[src/rtl/embcpu_nios2_qsys_0_oci_dct_pkg.sv]
// Shared constants and state encoding for the OCI debug-control-trace packer.
package embcpu_nios2_qsys_0_oci_dct_pkg;

  localparam int ENTRY_W     = 2;
  localparam int MAX_ENTRIES = 15;
  localparam int COUNT_W     = 4;
  localparam int DROP_W      = 8;
  localparam int DCT_BUF_W   = ENTRY_W * MAX_ENTRIES;

  localparam logic [COUNT_W-1:0] MAX_COUNT = COUNT_W'(MAX_ENTRIES);
  localparam logic [DROP_W-1:0]  DROP_MAX  = {DROP_W{1'b1}};

  // Trace code values produced by the CPU trace logic
  localparam logic [ENTRY_W-1:0] DCT_NT   = 2'b00;
  localparam logic [ENTRY_W-1:0] DCT_TK   = 2'b01;
  localparam logic [ENTRY_W-1:0] DCT_EXC  = 2'b10;
  localparam logic [ENTRY_W-1:0] DCT_SYNC = 2'b11;

  typedef enum logic [1:0] {
    ST_EMPTY = 2'd0,
    ST_ACCUM = 2'd1,
    ST_FULL  = 2'd2
  } dct_state_e;

endpackage

[src/rtl/embcpu_nios2_qsys_0_oci_dct_frame_reg.sv]
// One-deep valid/ready holding register for completed trace frames.
module embcpu_nios2_qsys_0_oci_dct_frame_reg
  import embcpu_nios2_qsys_0_oci_dct_pkg::*;
(
  input  logic                 clk,
  input  logic                 reset_n,
  input  logic                 load,
  input  logic [DCT_BUF_W-1:0] load_data,
  input  logic [COUNT_W-1:0]   load_count,
  input  logic                 ready,
  output logic                 valid,
  output logic [DCT_BUF_W-1:0] data,
  output logic [COUNT_W-1:0]   count,
  output logic                 free
);

  // The stage can take a new frame when empty or when its frame leaves this cycle
  assign free = !valid || ready;

  // Capture a new frame on load, otherwise retire the held one once accepted
  always_ff @(posedge clk or negedge reset_n) begin
    if (!reset_n) begin
      valid <= 1'b0;
      data  <= '0;
      count <= '0;
    end else if (load) begin
      valid <= 1'b1;
      data  <= load_data;
      count <= load_count;
    end else if (valid && ready) begin
      valid <= 1'b0;
    end
  end

endmodule

[src/rtl/embcpu_nios2_qsys_0_oci_dct_packer.sv]
// Packs 2-bit trace codes into 30-bit frames and hands them to trace storage.
module embcpu_nios2_qsys_0_oci_dct_packer
  import embcpu_nios2_qsys_0_oci_dct_pkg::*;
(
  input  logic                 clk,
  input  logic                 reset_n,
  input  logic                 trc_on,
  input  logic                 entry_valid,
  input  logic [ENTRY_W-1:0]   entry_code,
  input  logic                 flush,
  input  logic                 frame_ready,
  input  logic                 clear_overflow,
  output logic [DCT_BUF_W-1:0] dct_buffer,
  output logic [COUNT_W-1:0]   dct_count,
  output logic                 frame_valid,
  output logic [DCT_BUF_W-1:0] frame_data,
  output logic [COUNT_W-1:0]   frame_count,
  output logic                 overflow,
  output logic [DROP_W-1:0]    drop_count
);

  dct_state_e           state, state_nxt;
  logic [DCT_BUF_W-1:0] nb, buf_nxt;
  logic [COUNT_W-1:0]   nc, cnt_nxt;
  logic                 accept, drop, load, out_free;
  logic                 flush_req, flush_pending, flush_pending_nxt;

  // Post-accept buffer view, frame load decision and next state
  always_comb begin
    accept            = entry_valid && trc_on && (state != ST_FULL);
    drop              = entry_valid && trc_on && (state == ST_FULL);
    nb                = accept ? {dct_buffer[DCT_BUF_W-ENTRY_W-1:0], entry_code} : dct_buffer;
    nc                = accept ? dct_count + COUNT_W'(1) : dct_count;
    flush_req         = flush || flush_pending;
    load              = out_free && ((nc == MAX_COUNT) || (flush_req && (nc != '0)));
    buf_nxt           = nb;
    cnt_nxt           = nc;
    flush_pending_nxt = flush_req && (nc != '0);
    state_nxt         = ST_ACCUM;
    if (load) begin
      buf_nxt           = '0;
      cnt_nxt           = '0;
      flush_pending_nxt = 1'b0;
      state_nxt         = ST_EMPTY;
    end else if (nc == '0) begin
      state_nxt = ST_EMPTY;
    end else if (nc == MAX_COUNT) begin
      state_nxt = ST_FULL;
    end
  end

  // Live buffer, entry count, pending flush and state registers
  always_ff @(posedge clk or negedge reset_n) begin
    if (!reset_n) begin
      state         <= ST_EMPTY;
      dct_buffer    <= '0;
      dct_count     <= '0;
      flush_pending <= 1'b0;
    end else begin
      state         <= state_nxt;
      dct_buffer    <= buf_nxt;
      dct_count     <= cnt_nxt;
      flush_pending <= flush_pending_nxt;
    end
  end

  // Sticky overflow flag and saturating drop counter; a same-cycle drop beats a clear
  always_ff @(posedge clk or negedge reset_n) begin
    if (!reset_n) begin
      overflow   <= 1'b0;
      drop_count <= '0;
    end else if (drop) begin
      overflow <= 1'b1;
      if (clear_overflow) begin
        drop_count <= DROP_W'(1);
      end else if (drop_count != DROP_MAX) begin
        drop_count <= drop_count + DROP_W'(1);
      end
    end else if (clear_overflow) begin
      overflow   <= 1'b0;
      drop_count <= '0;
    end
  end

  embcpu_nios2_qsys_0_oci_dct_frame_reg u_frame_reg (
    .clk        (clk),
    .reset_n    (reset_n),
    .load       (load),
    .load_data  (nb),
    .load_count (nc),
    .ready      (frame_ready),
    .valid      (frame_valid),
    .data       (frame_data),
    .count      (frame_count),
    .free       (out_free)
  );

endmodule
[config.mk]
export PLATFORM = ihp-sg13g2
export DESIGN_NAME = embcpu_nios2_qsys_0_oci_dct_packer
export DESIGN_NICKNAME = d
export VERILOG_FILES = /design/src/rtl/embcpu_nios2_qsys_0_oci_dct_pkg.sv /design/src/rtl/embcpu_nios2_qsys_0_oci_dct_frame_reg.sv /design/src/rtl/embcpu_nios2_qsys_0_oci_dct_packer.sv
export SDC_FILE = /design/constraint.sdc
export NUM_CORES = 1
export LEC_CHECK = 0
export BUFFER_PORTS_ARGS = -buffer_cell sg13g2_buf_4
export CAP_MARGIN = 0
export CELL_PAD_IN_SITES_DETAIL_PLACEMENT = 2
export CELL_PAD_IN_SITES_GLOBAL_PLACEMENT = 2
export CORE_AREA = 20 20 145 148
export CTS_CLUSTER_DIAMETER = 80
export CTS_CLUSTER_SIZE = 5
export DETAILED_ROUTE_END_ITERATION = 8
export DIE_AREA = 0 0 165 168
export PLACE_DENSITY = 0.95
export SLEW_MARGIN = 20
export SYNTH_ARGS = -nofsm -noshare
export SYNTH_HDL_FRONTEND = slang
export SYNTH_SLANG_ARGS = --single-unit
[constraint.sdc]
create_clock -name clk -period 3.4 [get_ports clk]
set_input_delay 0.17 -clock clk [delete_from_list [all_inputs] [get_ports clk]]
set_output_delay 0.17 -clock clk [all_outputs]
set_load 0.01 [all_outputs]
==> results.tsv, run 1 <==
stage	metric	value	unit
critical_path	worst_r2r_path_depth	7	
power_and_ir_drop	switching_share	19.9	%
critical_path	endpoint_kind	flip-flop	
timing	rsz0062_at_grt	false	
outcome	status	complete, but fails checks	
outcome	failed_checks	fanout limit	
timing	worst_pin_slew	0.374	ns
critical_path	rrSetupSlack	1.55	ns
logic_synthesis	synth_compound_area_share	1.91	%
die	coreArea	15600	um2
cts	cts.repair.resized	0	
detailed_routing	metal2_length	7560	um
logic_synthesis	synth_mux_area_share	18.0	%
timing	max_slew_margin	85.1	%
timing	slew_violations	0	
timing	fin_tns_setup	0	ns
cts	path_clk_slew	0.04	ns
power_and_ir_drop	p_leak	524	nW
power_and_ir_drop	intPower	2.04	mW
grt	antenna_found_initial	0	
logic_synthesis	ys_ff_latch	81	
detailed_routing	drc_errors	0	
critical_path	rr_startpoint	dct_count[2]$_DFF_PN0_	
cts	cts_buffer_depth	2	
finish	post_route_cells_drive_above_1_share	27.0	%
logic_synthesis	synthCells	264	
hold_path	min_path_type	in -> reg	
logic_synthesis	ys_warn_count	1	
timing	finalCriticalPeriod	1.85	ns
logic_synthesis	synth_area	6440	um2
hold_path	hp-start	frame_ready	
cts	clock-sinks	81	
finish	diodes	0	
hold_path	hold_depth	3	
detailed_routing	final_antenna_net_count	0	
logic_synthesis	synth-seq-area-share	61.6	%
timing	finalSetupViolCount	0	
place	numPortBuffers	86	
timing	hold_ws	0.0516	ns
place	hpwl	10100	um
die	dieHeight	168	um
die	start_util	41.4	%
critical_path	path_max_fanout	8	
detailed_routing	vias_per_cell	6.02	
finish	stdcell_count	400	
detailed_routing	first_pass_iters	4	
critical_path	path_class	reg -> reg	
logic_synthesis	synthXorXnorAreaFrac	1.35	%
place	routabilityCongestion	0.516	
finish	nets	396	
timing	skew	0.00324	ns
finish	fillers	893	
logic_synthesis	synth_nets	273	
detailed_routing	dr_wl_metal3	5800	um
grt	overflow	0	
die	ios	87	
critical_path	reg2reg_to	u_frame_reg.data[21]$_DFFE_PN0P_	
logic_synthesis	synth_comb_area_leader	multiplexers	
power_and_ir_drop	clock_power_share	25.0	%
place	dp.cells	366	
grt	grt_max_degree	17	
timing	fmax	542	MHz
timing	finalHoldViolCount	0	
die	die_x	165	um
logic_synthesis	syn_area_per_cell	24.4	um2
grt	grt_pass1_wl	20900	um
detailed_routing	via_count	2408	
cts	ctsRootBufferMaster	buf_4	
grt	grt_pass1_vias	2806	
critical_path	cp_data_required_time	3.62	ns
detailed_routing	drt_wl_total	13500	um
die	num_tap_cells	0	
die	num_rows	33	
timing	period_share	54.3	%
cts	tritoncts	built	
die	die-area	27700	um2
power_and_ir_drop	ir_drop	4050	uV
finish	fin_util	52.2	%
detailed_routing	topRoutingLayerUsed	Metal4	
power_and_ir_drop	p_switching	505	uW
timing	drv_fanout	1	
job	cap_viol_max_count	0	
power_and_ir_drop	pwr_density_cell	313	nW/um2
hold_path	hold_end	state[1]$_DFF_PN0_	
critical_path	cp.arrival	2.06	ns
detailed_routing	wl_per_cell	33.6	um
logic_synthesis	ys_types	30	
detailed_routing	dr_wl_metal4	89	um
place	placed_area	7620	um2
cts	clock_latency	0.34	ns
detailed_routing	drt_iter0_drc	88	
power_and_ir_drop	share_comb_of_total_power	16.3	%
finish	postLayoutCellArea	8120	um2
finish	syn2layout_area_growth	26.0	%
logic_synthesis	synth-simple-area-share	12.4	%
power_and_ir_drop	p_seq_share	58.7	%
cts	ctsHtreeMaxLevel	4	
grt	grt_usage	6.84	%
critical_path	cp-start-kind	flip-flop	
cts	cts_buffers	17	
## layer usage
metal   up-vias  global-route usage (%)
Metal1     1244                       -
Metal2     1151                    17.5
Metal3       13                    10.5
Metal4        0                  0.0643
Metal5        -                       0
## cell type report
type	instances	area, um2	share of cell area [%]
Clock inverter	15	81.6	1.01
Timing Repair Buffer	116	1480	18.3
Clock buffer	17	392	4.83
Sequential cell	81	3970	48.9
Inverter	5	27.2	0.335
Multi-Input combinational cell	166	2170	26.7
## kinds of logic (layout without fill, tap and decap cells)
group,Yosys count,in the layout
muxes,64,64
and+or+nand+nor,83,83
AOI/OAI and AO/OA,13,13
DFF,81,81
xor gates and xnor gates,6,6
buffers and inverters,17,153
## cells in the mapped netlist
cell	count	share of area (%)
a21oi_1	8	1.1
a221oi_1	1	0.23
and2_1	3	0.42
and3_1	1	0.20
and4_1	2	0.45
buf_1	1	0.11
buf_16	4	2.8
buf_2	5	0.70
buf_8	2	0.73
dfrbpq_1	81	62
inv_1	5	0.42
mux2_1	64	18
nand2_1	3	0.34
nand2_2	1	0.17
nand2b_1	4	0.56
nand3_1	5	0.70
nand3b_1	1	0.20
nand4_1	1	0.17
nor2_1	6	0.68
nor2_2	1	0.17
nor2b_1	33	4.6
nor2b_2	1	0.20
nor3_1	13	1.8
nor4_1	2	0.34
nor4_2	2	0.68
o21ai_1	4	0.56
or2_1	3	0.42
or3_1	1	0.20
xnor2_1	4	0.90
xor2_1	2	0.45
## flip-flops by register name, summed over array words and instances, names as in the netlist
register	count
u_frame_reg.valid	1
state	2
u_frame_reg.data	30
u_frame_reg.count	4
dct_buffer	30
overflow	1
flush_pending	1
drop_count	8
dct_count	4
## placed cells by master (no fill, tap or decap), drive strengths merged
master / Yosys / routed
xnor2: 4 / 4
o21ai: 4 / 4
nand3b: 1 / 1
nor2b: 34 / 34
nand2: 4 / 4
buf: 12 / 131
nand2b: 4 / 4
or3: 1 / 1
nand4: 1 / 1
dfrbpq: 81 / 81
dlygate4sd3: 0 / 2
and2: 3 / 3
inv: 5 / 20
nor3: 13 / 13
nor4: 4 / 4
xor2: 2 / 2
nand3: 5 / 5
nor2: 7 / 7
a21oi: 8 / 8
a221oi: 1 / 1
or2: 3 / 3
and3: 1 / 1
and4: 2 / 2
mux2: 64 / 64
## metrics by stage
stage,worst slack [ns],total power [mW]
floorplan,2.26,1.80
global placement,1.71,1.91
detailed placement,1.64,1.92
CTS,1.57,2.57
global route,1.42,2.64
finish,1.55,2.54
## worst max-delay path by stage
| stage | slack, ns | from | to |
|---|---|---|---|
| 2_1_floorplan | 2.26 | dct_count[2]$_DFF_PN0_ | u_frame_reg.data[18]$_DFFE_PN0P_ |
| 3_3_place_gp | 1.71 | trc_on | u_frame_reg.data[18]$_DFFE_PN0P_ |
| 3_5_place_dp | 1.64 | trc_on | u_frame_reg.data[21]$_DFFE_PN0P_ |
| 4_1_cts | 1.57 | dct_count[2]$_DFF_PN0_ | u_frame_reg.data[21]$_DFFE_PN0P_ |
| 5_1_grt | 1.42 | dct_count[2]$_DFF_PN0_ | u_frame_reg.data[21]$_DFFE_PN0P_ |
| 6_report | 1.55 | dct_count[2]$_DFF_PN0_ | u_frame_reg.data[21]$_DFFE_PN0P_ |
## power by group through the flow
stage | sequential [mW] | clock [mW] | combinational (mW)
after floorplan | 1.50 | 0 | 0.293
after global placement | 1.50 | 0 | 0.407
after detailed placement | 1.50 | 0 | 0.415
after CTS | 1.49 | 0.650 | 0.422
after global routing | 1.50 | 0.695 | 0.447
final | 1.49 | 0.636 | 0.415
## critical path: stages, from the launching register on
cell and delay, ns:
dfrbpq_1 0.27, nand3_1 0.24, and2_1 0.16, nor4_2 0.20
buf_1 0.23, buf_1 0.19, buf_1 0.22, mux2_1 0.21
## repair_timing
action,in CTS,in global routing
hold endpoints to repair,4,2
setup buffers,0,0
hold buffers,1,1
No activity file was read; power rests on OpenSTA's default activity.
==> run 2, diff against run 1 <==
--- a/config.mk
+++ b/config.mk
@@ -9,12 +9,12 @@
 export CAP_MARGIN = 0
 export CELL_PAD_IN_SITES_DETAIL_PLACEMENT = 2
 export CELL_PAD_IN_SITES_GLOBAL_PLACEMENT = 2
-export CORE_AREA = 20 20 145 148
+export CORE_AREA = 20 20 150 153
 export CTS_CLUSTER_DIAMETER = 80
 export CTS_CLUSTER_SIZE = 5
 export DETAILED_ROUTE_END_ITERATION = 8
-export DIE_AREA = 0 0 165 168
-export PLACE_DENSITY = 0.95
+export DIE_AREA = 0 0 170 173
+export PLACE_DENSITY = 0.92
 export SLEW_MARGIN = 20
 export SYNTH_ARGS = -nofsm -noshare
 export SYNTH_HDL_FRONTEND = slang
==> constraint.sdc (replaced) <==
create_clock -name clk -period 1.75 [get_ports clk]
set_input_delay 0.0875 -clock clk [delete_from_list [all_inputs] [get_ports clk]]
set_output_delay 0.0875 -clock clk [all_outputs]
set_load 0.01 [all_outputs]
==> results.tsv, run 2 (same netlist as run 1, synthesis figures left out) <==
stage	metric	value	unit	change
cts	cts.repair.resized	0		unchanged
critical_path	path_max_fanout	8		unchanged
finish	postLayoutCellArea	8200	um2	+0.96%
die	ios	87		unchanged
finish	multi_input_area	2170	um2	unchanged
outcome	status	complete, but fails checks		
grt	grt_max_degree	17		unchanged
critical_path	cp_cell_sequence	nand3_1 -> and2_1 -> nor4_2 -> buf_2 -> buf_1 -> mux2_1		
cts	cts_buffer_depth	2		unchanged
cts	path_clk_slew	0.04	ns	about the same
power_and_ir_drop	p_leak	587	nW	+12%
job	cap_viol_max_count	0		unchanged
finish	most-common-layout-cells	buf_4 (87), dfrbpq_1 (81), mux2_1 (64), nor2b_1 (33), buf_1 (29)		
hold_path	min_path_type	in -> reg		
die	start_util	38.7	%	-2.7 points
cts	clock_latency	0.33	ns	about the same
timing	hold_ws	0.0444	ns	-0.00720 ns
critical_path	cp.arrival	1.71	ns	-0.35 ns
grt	grt_pass1_vias	2694		-4.0%
cts	cts_buffers	17		unchanged
cts	holdBufCountCts	3		+2
timing	slew_violations	0		unchanged
die	coreArea	16700	um2	+7.0%
cts	ctsRootBufferMaster	buf_4		
detailed_routing	vias_per_cell	5.74		-4.7%
timing	fmax	665	MHz	+23%
critical_path	path_class	reg -> reg		
detailed_routing	dr_wl_metal4	0	um	-100%
cts	ctsHtreeMaxLevel	4		unchanged
finish	post_route_cells_drive_above_1_share	27.9	%	+0.94 points
timing	worst_pin_slew	0.341	ns	-0.0335 ns
cts	tritoncts	built		
finish	diodes	0		unchanged
die	die_x	170	um	+3.0%
finish	nets	404		+2.0%
grt	grt_usage	6.40	%	-0.45 points
detailed_routing	via_count	2340		-2.8%
grt	antenna_found_initial	0		unchanged
finish	syn2layout_area_growth	27.2	%	
finish	fin_util	49.2	%	-2.9 points
cts	cts_setup_buffers	0		unchanged
finish	reg.largest.list	dct_buffer x30, u_frame_reg.data x30, drop_count x8		
power_and_ir_drop	finalPower	4.95	mW	+95%
timing	skew	0.00614	ns	+0.00290 ns
place	numPortBuffers	86		unchanged
timing	drv_fanout	1		unchanged
detailed_routing	metal2_length	7850	um	+3.8%
critical_path	max_stage_delay	0.26	ns	about the same
finish	fillers	971		+8.7%
die	die-area	29400	um2	+6.1%
outcome	failed_checks	fanout limit		
timing	period_share	86.0	%	+32 points
critical_path	cp_data_required_time	1.95	ns	-1.67 ns
detailed_routing	dr_wl_metal3	5430	um	-6.3%
detailed_routing	drc_errors	0		unchanged
finish	final_common_cell	buf_4		
place	placed_area	7680	um2	+0.81%
detailed_routing	drt_wl_total	13300	um	-1.3%
detailed_routing	final_antenna_net_count	0		unchanged
power_and_ir_drop	pwr_density_cell	604	nW/um2	+93%
die	num_tap_cells	0		unchanged
timing	finalHoldViolCount	0		unchanged
place	hpwl	10400	um	+2.7%
place	routabilityCongestion	0.515		-0.31%
critical_path	worst_path_max_delay_cell	dfrbpq_1		
cts	clock-sinks	81		unchanged
timing	finalSetupViolCount	0		unchanged
grt	overflow	0		unchanged
timing	fin_tns_setup	0	ns	unchanged
die	num_rows	34		+3.0%
grt	grt_pass1_wl	20600	um	-1.4%
detailed_routing	first_pass_iters	4		unchanged
finish	ff_latch_area	3970	um2	unchanged
timing	finalCriticalPeriod	1.50	ns	-0.341 ns
detailed_routing	wl_per_cell	32.6	um	-3.2%
power_and_ir_drop	ir_drop	6670	uV	+65%
timing	rsz0062_at_grt	false		
critical_path	cp-start-kind	flip-flop		
critical_path	endpoint_kind	flip-flop		
timing	max_slew_margin	86.4	%	+1.3 points
detailed_routing	drt_iter0_drc	64		-27%
die	dieHeight	173	um	+3.0%
==> run 2: cell count changes in the layout (fill, tap and decap cells not counted) <==
cell / before / now
buf_2: 0 / 6
buf_1: 28 / 29
dlygate4sd3_1: 2 / 3
==> run 2: cell type report <==
class                   count  area share [%]
inverters                   5           0.332
flip-flops and latches     81            48.4
repair buffers            124            19.1
clock inverters            15           0.996
multi-input cells         166            26.4
clock buffers              17            4.78
==> run 2: per-layer routing <==
layer,GRT usage (%),vias up,part of all wire (%)
Metal1,-,1256,-
Metal3,9.37,0,41
Metal4,0,0,0
Metal2,17.0,1084,59
Metal5,0,-,0
==> run 2: critical path, delay by kind of cell, from the launching register on <==
kind / cells / cell delay [ns]
and+or+nand+nor: 3 / 0.50
buffers and inverters: 2 / 0.40
DFF: 1 / 0.26
muxes: 1 / 0.23
==> run 2: final timing paths <==
check | startpoint | endpoint | slack [ns] | depth (start not counted)
worst max register to register | dct_count[2]$_DFF_PN0_ | u_frame_reg.data[5]$_DFFE_PN0P_ | 0.25 | 6
worst min-delay path | flush | flush_pending$_DFF_PN0_ | 0.04 | 3
max in group asynchronous | reset_n | dct_buffer[26]$_DFF_PN0_ | 0.96 | 4
worst min register to register | overflow$_DFFE_PN0P_ | overflow$_DFFE_PN0P_ | 0.30 | 2
min in group asynchronous | reset_n | u_frame_reg.data[16]$_DFFE_PN0P_ | 0.33 | 2
worst max-delay path | dct_count[2]$_DFF_PN0_ | u_frame_reg.data[5]$_DFFE_PN0P_ | 0.25 | 6
==> run 2: per-stage QoR <==
stage / worst slack (ns) / cells
CTS: 0.223 / 408
global placement: 0.326 / 373
floorplan: 0.614 / 264
detailed placement: 0.263 / 373
finish: 0.246 / 408
global route: 0.114 / 408
==> run 2: report_power, final <==
group | internal, mW | switching, mW
Combinational | 0.479 | 0.351
Sequential | 2.78 | 0.113
Clock | 0.714 | 0.511
Total | 3.98 | 0.975
==> run 3, diff against run 2 <==
--- a/config.mk
+++ b/config.mk
@@ -9,12 +9,12 @@
 export CAP_MARGIN = 0
 export CELL_PAD_IN_SITES_DETAIL_PLACEMENT = 2
 export CELL_PAD_IN_SITES_GLOBAL_PLACEMENT = 2
-export CORE_AREA = 20 20 150 153
+export CORE_AREA = 20 20 157 160
 export CTS_CLUSTER_DIAMETER = 80
 export CTS_CLUSTER_SIZE = 5
 export DETAILED_ROUTE_END_ITERATION = 8
-export DIE_AREA = 0 0 170 173
-export PLACE_DENSITY = 0.92
+export DIE_AREA = 0 0 177 180
+export PLACE_DENSITY = 0.88
 export SLEW_MARGIN = 20
 export SYNTH_ARGS = -nofsm -noshare
 export SYNTH_HDL_FRONTEND = slang
==> constraint.sdc (replaced) <==
create_clock -name clk -period 1.3 [get_ports clk]
set_input_delay 0.065 -clock clk [delete_from_list [all_inputs] [get_ports clk]]
set_output_delay 0.065 -clock clk [all_outputs]
set_load 0.01 [all_outputs]
==> results.tsv, run 3 (same netlist as run 1, synthesis figures left out) <==
stage	metric	value	unit	change
outcome	status	complete, but fails checks		
outcome	failed_checks	fanout limit		
grt	grt_util_metal4	0	%	unchanged
finish	fin_util	45.7	%	-3.5 points
die	ios	87		unchanged
grt	grt_usage	5.81	%	-0.58 points
die	start_util	34.6	%	-4.1 points
grt	grtUsagemetal2	15.1	%	-1.9 points
grt	overflow	0		unchanged
grt	grt_max_degree	17		unchanged
grt	grt_pass1_vias	2743		+1.8%
detailed_routing	first_pass_iters	5		+1
die	num_rows	36		+5.9%
critical_path	cp-start-kind	flip-flop		
finish	final_common_cell	buf_4		
cts	cts_buffers	17		unchanged
die	die_x	177	um	+4.1%
detailed_routing	wl_per_cell	32.1	um	-1.3%
timing	period_share	98.9	%	+13 points
power_and_ir_drop	p_leak	689	nW	+17%
detailed_routing	drt_wl_total	13700	um	+3.2%
critical_path	cp.arrival	1.51	ns	-0.20 ns
finish	most-common-layout-cells	buf_4 (92), dfrbpq_1 (78), mux2_1 (64), buf_1 (36), nor2b_1 (33)		
critical_path	cp_data_required_time	1.52	ns	-0.43 ns
critical_path	path_class	reg -> reg		
timing	drv_fanout	1		unchanged
finish	reg.largest.list	dct_buffer x30, u_frame_reg.data x30, drop_count x8		
finish	syn2layout_area_growth	32.0	%	
finish	diodes	0		unchanged
die	num_tap_cells	0		unchanged
detailed_routing	final_antenna_net_count	0		unchanged
grt	use_metal3	8.80	%	-0.57 points
detailed_routing	drc_errors	0		unchanged
finish	post_route_cells_drive_above_1_share	30.7	%	+2.7 points
power_and_ir_drop	ir_drop	6890	uV	+3.2%
grt	grt_pass1_wl	20500	um	-0.87%
die	coreArea	18600	um2	+12%
grt	grt.busiest_layer	Metal2		
timing	fmax	778	MHz	+17%
timing	fin_tns_setup	0	ns	unchanged
finish	nets	423		+4.7%
hold_path	min_path_type	in -> reg		
cts	ctsRootBufferMaster	buf_4		
timing	fin_ws	0.0145	ns	-0.231 ns
cts	clock_latency	0.34	ns	about the same
cts	ctsHtreeMaxLevel	4		unchanged
timing	finalSetupViolCount	0		unchanged
critical_path	path_max_fanout	8		unchanged
detailed_routing	via_count	2444		+4.4%
timing	max_slew_margin	90.8	%	+4.4 points
die	die-area	31900	um2	+8.3%
timing	finalHoldViolCount	0		unchanged
cts	path_clk_slew	0.03	ns	about the same
die	dieHeight	180	um	+4.0%
timing	finalCriticalPeriod	1.29	ns	-0.219 ns
timing	rsz0062_at_grt	true		
power_and_ir_drop	pwr_density_cell	801	nW/um2	+33%
timing	skew	0.00259	ns	-0.00355 ns
detailed_routing	vias_per_cell	5.72		-0.20%
timing	worst_pin_slew	0.231	ns	-0.110 ns
power_and_ir_drop	finalPower	6.82	mW	+38%
cts	clock-sinks	81		unchanged
place	hpwl	10500	um	+0.92%
place	numPortBuffers	86		unchanged
timing	slew_violations	0		unchanged
grt	antenna_found_initial	0		unchanged
job	cap_viol_max_count	0		unchanged
finish	fillers	1141		+18%
critical_path	endpoint_kind	flip-flop		
cts	cts_buffer_depth	2		unchanged
place	routabilityCongestion	0.526		+2.1%
detailed_routing	drt_iter0_drc	111		+73%
place	dp_worst_setup_slack	-0.0300	ns	-0.293 ns
cts	tritoncts	built		
## run 3: worst paths after layout
| kind | start | to | slack, ns | cells after the start |
|---|---|---|---|---|
| min | entry_code[1] | dct_buffer[1]$_DFF_PN0_ | 0.02 | 3 |
| max reg2reg | dct_count[1]$_DFF_PN0_ | u_frame_reg.data[17]$_DFFE_PN0P_ | 0.01 | 7 |
| max | dct_count[1]$_DFF_PN0_ | u_frame_reg.data[17]$_DFFE_PN0P_ | 0.01 | 7 |
| max in group asynchronous | reset_n | overflow$_DFFE_PN0P_ | 0.50 | 4 |
| min in group asynchronous | reset_n | u_frame_reg.data[21]$_DFFE_PN0P_ | 0.31 | 2 |
| min reg2reg | overflow$_DFFE_PN0P_ | overflow$_DFFE_PN0P_ | 0.30 | 2 |
## run 3: stage by stage
stage                     std cells  area, um2  hold WS (ns)
after floorplan                 264       6440         0.162
after global placement          382       7840         0.203
after global routing            427       8510       0.00913
after detailed placement        382       7840         0.209
final                           427       8510        0.0194
after CTS                       418       8380       0.00579
## run 3: area by class of cell
class / instances / area (um2) / share of cell area [%]
Sequential cell: 81 / 3970 / 46.7
Multi-Input combinational cell: 166 / 2180 / 25.7
Timing Repair Buffer: 143 / 1850 / 21.8
Clock buffer: 17 / 392 / 4.61
Clock inverter: 15 / 81.6 / 0.960
Inverter: 5 / 27.2 / 0.320
## run 3: timing repair
action	in CTS	in global routing
pin swaps	0	3
hold buffers	4	0
resized for setup	2	11
hold endpoints to repair	8	0
setup buffers	0	9
setup endpoints to repair	5	38
## run 3: layer usage
layer	share of wire, %	up-vias	routed length (um)
Metal1	-	1305	-
Metal2	58	1119	7930
Metal3	41	20	5660
Metal4	0.89	0	122
Metal5	0	-	0
## run 3: critical path, cell delays in order, from the launching register on
cell,delay [ns]
dfrbpq_2,0.20
nand3_1,0.13
and2_2,0.14
nor4_2,0.20
buf_2,0.17
buf_8,0.11
buf_8,0.08
mux2_1,0.15
## run 3: report_power, final
part	internal, mW	switching (mW)
clock network	0.963	0.679
logic	0.774	0.523
registers	3.75	0.128
